<file path="src/rtl/ctrl_pipe_v3.sv">
// ctrl_pipe_v3: ID/EX, EX/MEM, MEM/WB control-word pipeline with bubbles.
// Optional PIPE_STATS_EN builds saturating bubble/stall counters.
module ctrl_pipe_v3 #(
  parameter int CTRL_W    = 26,
  parameter int LOAD_BIT  = 0,
  parameter int REGWR_BIT = 3,
  parameter int REG_AW    = 5,
  parameter int CNT_W     = 32
) (
  input  logic              clk,
  input  logic              reset_n,
  input  logic [CTRL_W-1:0] ctrl_in,
  input  logic              cmux,
  input  logic              id_valid,
  input  logic [REG_AW-1:0] id_dest,
  input  logic [REG_AW-1:0] id_rs,
  input  logic [REG_AW-1:0] id_rt,
  input  logic              flush,
  input  logic              stall_in,
  output logic [CTRL_W-1:0] ex_ctrl,
  output logic [CTRL_W-1:0] mem_ctrl,
  output logic [CTRL_W-1:0] wb_ctrl,
  output logic              ex_valid,
  output logic              mem_valid,
  output logic              wb_valid,
  output logic [REG_AW-1:0] ex_dest,
  output logic [REG_AW-1:0] mem_dest,
  output logic [REG_AW-1:0] wb_dest,
  output logic              wb_regwrite,
  output logic              hazard_stall,
  output logic [CNT_W-1:0]  bubble_count,
  output logic [CNT_W-1:0]  stall_count
);

  typedef struct packed {
    logic              valid;
    logic [REG_AW-1:0] dest;
    logic [CTRL_W-1:0] ctrl;
  } stage_t;

  stage_t ex_q, mem_q, wb_q, ex_d;
  logic   take;
  logic   src_hit;

  assign src_hit = (ex_q.dest == id_rs)
                 | (ex_q.dest == id_rt);

  assign hazard_stall = ex_q.valid
                      & ex_q.ctrl[LOAD_BIT]
                      & (ex_q.dest != '0)
                      & id_valid
                      & src_hit;

  // A bubble is the all-zero record.
  assign take = id_valid & cmux
              & ~flush & ~hazard_stall;

  always_comb begin
    ex_d = '0;
    if (take) begin
      ex_d.valid = 1'b1;
      ex_d.dest  = id_dest;
      ex_d.ctrl  = ctrl_in;
    end
  end

  always_ff @(posedge clk) begin
    if (!reset_n) begin
      ex_q  <= '0;
      mem_q <= '0;
      wb_q  <= '0;
    end else if (!stall_in) begin
      wb_q  <= mem_q;
      mem_q <= ex_q;
      ex_q  <= ex_d;
    end
  end

  assign ex_ctrl   = ex_q.ctrl;
  assign mem_ctrl  = mem_q.ctrl;
  assign wb_ctrl   = wb_q.ctrl;
  assign ex_valid  = ex_q.valid;
  assign mem_valid = mem_q.valid;
  assign wb_valid  = wb_q.valid;
  assign ex_dest   = ex_q.dest;
  assign mem_dest  = mem_q.dest;
  assign wb_dest   = wb_q.dest;

  assign wb_regwrite = wb_q.valid
                     & wb_q.ctrl[REGWR_BIT]
                     & (wb_q.dest != '0);

`ifdef PIPE_STATS_EN
  logic [CNT_W-1:0] bub_q, stl_q;
  logic             bub_inc;

  assign bub_inc = ~stall_in & id_valid
                 & (flush | hazard_stall | ~cmux);

  always_ff @(posedge clk) begin
    if (!reset_n) begin
      bub_q <= '0;
      stl_q <= '0;
    end else begin
      if (bub_inc && bub_q != '1)
        bub_q <= bub_q + 1'b1;
      if (stall_in && stl_q != '1)
        stl_q <= stl_q + 1'b1;
    end
  end

  assign bubble_count = bub_q;
  assign stall_count  = stl_q;
`else
  assign bubble_count = '0;
  assign stall_count  = '0;
`endif

endmodule

</file>
<file path="config.mk">
export PLATFORM = asap7
export DESIGN_NAME = ctrl_pipe_v3
export DESIGN_NICKNAME = d
export VERILOG_FILES = /design/src/rtl/ctrl_pipe_v3.sv
export SDC_FILE = /design/constraint.sdc
export NUM_CORES = 1
export LEC_CHECK = 0
export BUFFER_PORTS_ARGS = -buffer_cell BUFx2_ASAP7_75t_R
export CORE_MARGIN = 1
export CORE_UTILIZATION = 55
export CORNER = TC
export DETAILED_ROUTE_END_ITERATION = 12
export GPL_ROUTABILITY_DRIVEN = 0
export PLACE_DENSITY = 0.95
export SLEW_MARGIN = 0
export SYNTH_ARGS = -nofsm -noshare
export SYNTH_HDL_FRONTEND = slang
export SYNTH_SLANG_ARGS = --single-unit
</file>
<file path="constraint.sdc">
# times in ps, capacitances in fF
create_clock -name clk -period 410 [get_ports clk]
set_clock_uncertainty 10 [all_clocks]
set_input_delay 61.5 -clock clk [delete_from_list [all_inputs] [get_ports clk]]
set_output_delay 61.5 -clock clk [all_outputs]
set_load 5 [all_outputs]
</file>
==> metrics.md, run 1 <==
| Metric | Value |
|---|---|
| Syn avg cell area | `0.123 µm²` |
| Post-Place Worst Slack | `104 ps` |
| CTS resizes | `0` |
| Grt total ovfl | `0` |
| RSZ-0062 raised after global routing | `false` |
| Post-synth top cells | `BUFx2 (105), INVx1 (100), NAND2x1 (97), DFFHQNx1 (96), OA211x2 (64)` |
| Outcome | `completed` |
| Slowest cell on the critical path | `DFFHQNx1` |
| Final wirelength | `1450 µm` |
| Max-slew violations | `0` |
| PD cells | `7580 nW/µm²` |
| # hold bufs at CTS | `0` |
| Critical path data required time | `339 ps` |
| IO Port Bufs | `144` |
| FF-to-FF setup slack | `92 ps` |
| Period minus WS final | `379 ps` |
| Pwr Total | `0.622 mW` |
| Share of cells above drive strength 1 | `0.393` |
| Tcrit/Tclk final | `0.924` |
| Cell Area, Synth | `71.9 µm²` |
| Largest net degree at the start of global routing | `68` |
| Top Ports | `209` |
| CP startpoint kind | `register` |
| Total count of hold-check failures in the final report | `0` |
| Gate count of the mapped netlist | `584` |
| Largest area contributor in the netlist | `DFFHQNx1` |
| DR WL/cell | `1.84 µm` |
| Chip Height | `13.4 µm` |
| DR vias/cell | `6.58` |
| Yosys top cell area share | `0.390` |
| Reg2reg end | `ex_valid$_SDFFE_PN0N_` |
| Sink of the worst hold path | `ex_ctrl[22]$_SDFFE_PN0N_` |
| Setup violations, final | `0` |
| Cell with the most instances after synthesis | `BUFx2` |
| Hold path cells | `4` |
| Crit path arrival time | `307 ps` |
| Vias | `5183` |
| Register area share after synthesis | `0.390` |
| Cell Rows | `42` |
| Total negative slack | `0 ps` |
| Reg clk slew, reported paths | `31 ps` |
| Final Non-Filler Cells | `788` |
| DRT antenna net count | `0` |
| Clock Latency Late Sink | `66 ps` |
| Drc violations | `0` |
| Root buffer cell | `BUFx4` |
| Area of the core | `129 µm²` |
| First-pass GRT wire length | `2300 µm` |
| Clk sink count | `96` |
| Initial Util | `0.556` |
| Die Wd | `13.4 µm` |
| DRT Pass-1 Iters | `4` |
| Yosys reg bits | `96` |
| Overall routing resource usage | `0.0969` |
| Distinct cell type count after synthesis | `21` |
| Crit end category | `primary output` |
| Iteration-0 DRC Markers | `115` |
| Inst Count DP | `772` |
| # nets final | `746` |
| Max cap viols | `0` |
| Crit Path Class | `reg -> out` |
| Vias in the first global route | `4951` |
| Detailed placement HPWL | `1150 µm` |
| Fmax | `2640 MHz` |
| Clk buf depth | `2` |
| Maximum vdd ir drop | `2.78 mV` |
| H-tree depth | `3` |
| Setup bufs post-CTS | `0` |
| Worst r2r src | `ex_dest[4]$_SDFFE_PN0N_` |
| Die area | `180 µm²` |
| Area contributors post-synth | `DFFHQNx1 (39%), NAND2x1 (12%), BUFx2 (11%)` |
| Synth warn | `1` |
| Final setup margin | `31.1 ps` |
| CTS buffer count | `9` |
| Crit path cell chain | `XNOR2x2, OR5x1, NAND2x2, AND2x2, BUFx2` |
| Most used DFF post-synth | `DFFHQNx1` |
| Slowest cell delay on critical path | `75 ps` |
| Actual slew at the worst max-slew pin | `183 ps` |
| Worst reg-to-reg path cell count | `5` |
| Worst min-delay path startpoint | `ctrl_in[22]` |
| Fillers | `648` |
| Relative slew slack | `0.428` |
| P&R area growth vs syn | `14.2%` |
| Post-synthesis async set-or-reset flop share | `0` |
| Worst-path fanout max | `5` |
| LEAKAGE | `71.4 nW` |
| N_diodes | `0` |
| Hold WC Path Type | `in -> reg` |
| CTS tree | `done` |
## critical path: cells and delay by family (launching register included)
family | cells | cell delay (ps)
xor+xnor | 1 | 44
buf+inv | 1 | 28
flops | 1 | 75
simple gates | 3 | 94
## state kept, by name, summed over array words and instances (netlist names)
signal and count:
ex_ctrl 26, ex_dest 5, ex_valid 1, mem_ctrl 26, mem_dest 5, mem_valid 1, wb_ctrl 26, wb_dest 5
wb_valid 1
## metal layers
metal	routed length, µm	track usage
M4	161	0.0313
M3	716	0.198
M6	0	0
M7	0	0
M5	112	0.0506
M2	459	0.195
## cell usage in the layout (no fill, tap or decap)
master | synthesis | layout
OR3x1 | 1 | 1
OA211x2 | 64 | 64
OAI21x1 | 31 | 31
BUFx4f | 0 | 1
AND2x2 | 2 | 2
TIELOx1 | 1 | 64
OA22x2 | 31 | 31
NAND2x1 | 97 | 97
BUFx3 | 3 | 5
AOI211x1 | 1 | 1
INVx3 | 0 | 2
BUFx24 | 0 | 1
BUFx2 | 105 | 143
AND4x1 | 1 | 1
DFFHQNx1 | 96 | 96
OR2x2 | 1 | 1
BUFx10 | 0 | 4
BUFx6f | 0 | 2
NAND2x2 | 1 | 1
OR5x1 | 33 | 33
OR4x1 | 1 | 1
INVx1 | 100 | 100
XNOR2x2 | 10 | 10
BUFx4 | 0 | 10
AOI221x1 | 1 | 1
AND5x1 | 1 | 1
## worst max-delay path by stage
stage                                 start      endpoint  slack [ps]
floorplan           ex_dest[4]$_SDFFE_PN0N_  hazard_stall         111
global placement                   id_rs[2]  hazard_stall         105
detailed placement  ex_dest[4]$_SDFFE_PN0N_  hazard_stall         104
CTS                 ex_dest[4]$_SDFFE_PN0N_  hazard_stall          30
global route        ex_dest[4]$_SDFFE_PN0N_  hazard_stall          22
finish              ex_dest[4]$_SDFFE_PN0N_  hazard_stall          31
## power by group
part / internal, mW / switching [mW] / leakage, nW / total, mW
Combinational: 0.0439 / 0.0858 / 46.9 / 0.130
Clock: 0.101 / 0.0911 / 3.00 / 0.192
Sequential: 0.291 / 0.00985 / 21.5 / 0.300
## area by class of cell
cell class | count | area [µm²] | area share
tie | 64 | 2.80 | 0.0341
sequential | 96 | 28.0 | 0.341
timing repair buffer | 152 | 11.5 | 0.140
multi-input combinational | 276 | 30.7 | 0.375
clock inverter | 2 | 0.146 | 0.00178
tap | 84 | 2.45 | 0.0299
inverter | 100 | 4.37 | 0.0533
clock buffer | 14 | 2.08 | 0.0254
## cells by family (layout without fill, tap and decap cells)
family / Yosys count / after routing / share of synthesized area
flip-flops: 96 / 96 / 0.390
buffers and inverters: 211 / 268 / 0.182
AND/OR/NAND/NOR: 138 / 138 / 0.183
other: 1 / 64 / 0.000609
XOR/XNOR: 10 / 10 / 0.0223
AO/OA/AOI/OAI: 128 / 128 / 0.222
## through the flow
stage | hold slack, ps | utilization | cell area (µm²)
final | 28.3 | 0.635 | 82.0
after floorplan | 54.2 | - | 74.6
after CTS | 28.1 | 0.635 | 82.0
after global placement | 55.2 | 0.618 | 79.8
after detailed placement | 56.1 | 0.618 | 79.8
after global routing | 24.9 | 0.635 | 82.0
Power figures use the tool's default switching activity.
==> run 2, diff against run 1 <==
--- a/config.mk
+++ b/config.mk
@@ -11,7 +11,7 @@
 export CORNER = TC
 export DETAILED_ROUTE_END_ITERATION = 12
 export GPL_ROUTABILITY_DRIVEN = 0
-export PLACE_DENSITY = 0.95
+export PLACE_DENSITY_LB_ADDON = 0.05
 export SLEW_MARGIN = 0
 export SYNTH_ARGS = -nofsm -noshare
 export SYNTH_HDL_FRONTEND = slang
==> metrics.md, run 2 (synthesis gave the netlist of run 1 again) <==
| Metric | Value |
|---|---|
| Worst-path fanout max | `5 (unchanged)` |
| Iteration-0 DRC Markers | `138 (+20%)` |
| Final wirelength | `1420 µm (-2.1%)` |
| DR vias/cell | `6.53 (-0.70%)` |
| First-pass GRT wire length | `2220 µm (-3.4%)` |
| Root buffer cell | `BUFx4` |
| Chip Height | `13.4 µm (unchanged)` |
| # hold bufs at CTS | `0 (unchanged)` |
| N_diodes | `0 (unchanged)` |
| M3 wire len | `649 µm (-9.4%)` |
| WL M4 | `149 µm (-7.5%)` |
| Fillers | `745 (+15%)` |
| Max cap viols | `0 (unchanged)` |
| Share of cells above drive strength 1 | `0.395 (+0.00172)` |
| Fmax | `2660 MHz (+0.71%)` |
| Total negative slack | `0 ps (unchanged)` |
| IO Port Bufs | `144 (unchanged)` |
| Sw power | `0.184 mW (-1.2%)` |
| Tcrit/Tclk final | `0.918 (-0.00649)` |
| # nets final | `749 (+0.40%)` |
| Drc violations | `0 (unchanged)` |
| Grt total ovfl | `0 (unchanged)` |
| Vias | `5160 (-0.44%)` |
| H-tree depth | `3 (unchanged)` |
| DRT antenna net count | `0 (unchanged)` |
| Largest net degree at the start of global routing | `78 (+15%)` |
| Crit end category | `primary output` |
| Crit Path Class | `reg -> out` |
| Clk buf depth | `2 (unchanged)` |
| Most frequent cells in the layout | `BUFx2 (144), INVx1 (100), NAND2x1 (97)` |
| Outcome | `completed` |
| Area of the core | `129 µm² (unchanged)` |
| Setup violations, final | `0 (unchanged)` |
| Setup bufs post-CTS | `0 (unchanged)` |
| CTS tree | `done` |
| CTS buffer count | `9 (unchanged)` |
| Maximum vdd ir drop | `2.59 mV (-6.7%)` |
| Max-slew violations | `0 (unchanged)` |
| Crit path arrival time | `305 ps (-3 ps)` |
| P&R area growth vs syn | `13.9%` |
| Clk sink count | `96 (unchanged)` |
| Reg clk slew, reported paths | `28 ps (-2 ps)` |
| Power share of the sequential group | `0.500 (+0.017)` |
| Relative slew slack | `0.389 (-0.0390)` |
| Switching share of total power | `0.307 (+0.00738)` |
| Die Wd | `13.4 µm (unchanged)` |
| Detailed placement HPWL | `1070 µm (-6.9%)` |
| LEAKAGE | `70.9 nW (-0.63%)` |
| Overall routing resource usage | `0.0946 (-0.00230)` |
| Clock Latency Late Sink | `65 ps (about the same)` |
| FF-to-FF setup slack | `97 ps (+5 ps)` |
| Top Ports | `209 (unchanged)` |
| Most common cell after layout, fill and taps aside | `BUFx2` |
| Period minus WS final | `376 ps (-2.66 ps)` |
| DRT Pass-1 Iters | `3 (-1)` |
| Vias in the first global route | `4839 (-2.3%)` |
| CP startpoint kind | `register` |
| Cell Rows | `42 (unchanged)` |
| PD cells | `7330 nW/µm² (-3.3%)` |
| Die area | `180 µm² (unchanged)` |
| Power share of the combinational group | `0.216 (+0.007)` |
| RSZ-0062 raised after global routing | `false` |
| Clock power share | `0.284 (-0.024)` |
| Pint | `0.415 mW (-4.6%)` |
| DRT M2 WL | `518 µm (+13%)` |
| Pwr Total | `0.600 mW (-3.5%)` |
| Total count of hold-check failures in the final report | `0 (unchanged)` |
| Initial Util | `0.556 (unchanged)` |
| Hold WC Path Type | `in -> reg` |
| Critical path data required time | `339 ps (about the same)` |
| Actual slew at the worst max-slew pin | `196 ps (+12.5 ps)` |
| DR WL/cell | `1.80 µm (-2.3%)` |
| CTS resizes | `0 (unchanged)` |
## run 2: power groups by stage
stage	combinational (mW)	sequential, mW	clock, mW
floorplan	0.115	0.311	0
global placement	0.129	0.312	0
detailed placement	0.129	0.312	0
CTS	0.130	0.300	0.172
global route	0.135	0.301	0.180
finish	0.130	0.300	0.170
## run 2: per-stage QoR
stage,setup slack (ps),hold slack [ps],util,cell area [µm²],instances
finish,33.7,29.2,0.634,81.9,790
global route,22.4,24.5,0.634,81.9,790
CTS,30.2,27.5,0.634,81.9,790
detailed placement,104,55.3,0.619,80.0,775
global placement,106,55.1,0.619,80.0,775
floorplan,111,54.2,-,74.6,647
## run 2: area by class of cell
cell class	count	area, µm²	area share
inverters	100	4.37	0.0534
well taps	84	2.45	0.0299
multi-input cells	276	30.7	0.375
repair buffers	155	11.7	0.142
clock buffers	14	1.78	0.0217
clock inverters	1	0.0729	0.000890
tie cells	64	2.80	0.0342
flip-flops and latches	96	28.0	0.342
## run 2: final timing paths
path,cells past startpoint,start,endpoint
setup / recovery,5,ex_dest[4]$_SDFFE_PN0N_,hazard_stall
hold / removal,4,ctrl_in[14],ex_ctrl[14]$_SDFFE_PN0N_
setup reg to reg,5,ex_dest[4]$_SDFFE_PN0N_,ex_valid$_SDFFE_PN0N_
hold reg to reg,2,ex_ctrl[16]$_SDFFE_PN0N_,ex_ctrl[16]$_SDFFE_PN0N_
## run 2: layer usage
metal / vias up / GRT usage / share of wire
M1: 2047 / - / -
M2: 2663 / 0.200 / 0.37
M3: 315 / 0.176 / 0.46
M4: 133 / 0.0450 / 0.11
M5: 2 / 0.0469 / 0.070
M6: 0 / 0 / 0
M7: - / 0 / 0
## run 2: critical path: stages (launching register included)
cell	delay, ps
DFFHQNx1	75
XNOR2x2	43
OR5x1	53
NAND2x2	17
AND2x2	21
BUFx2	28
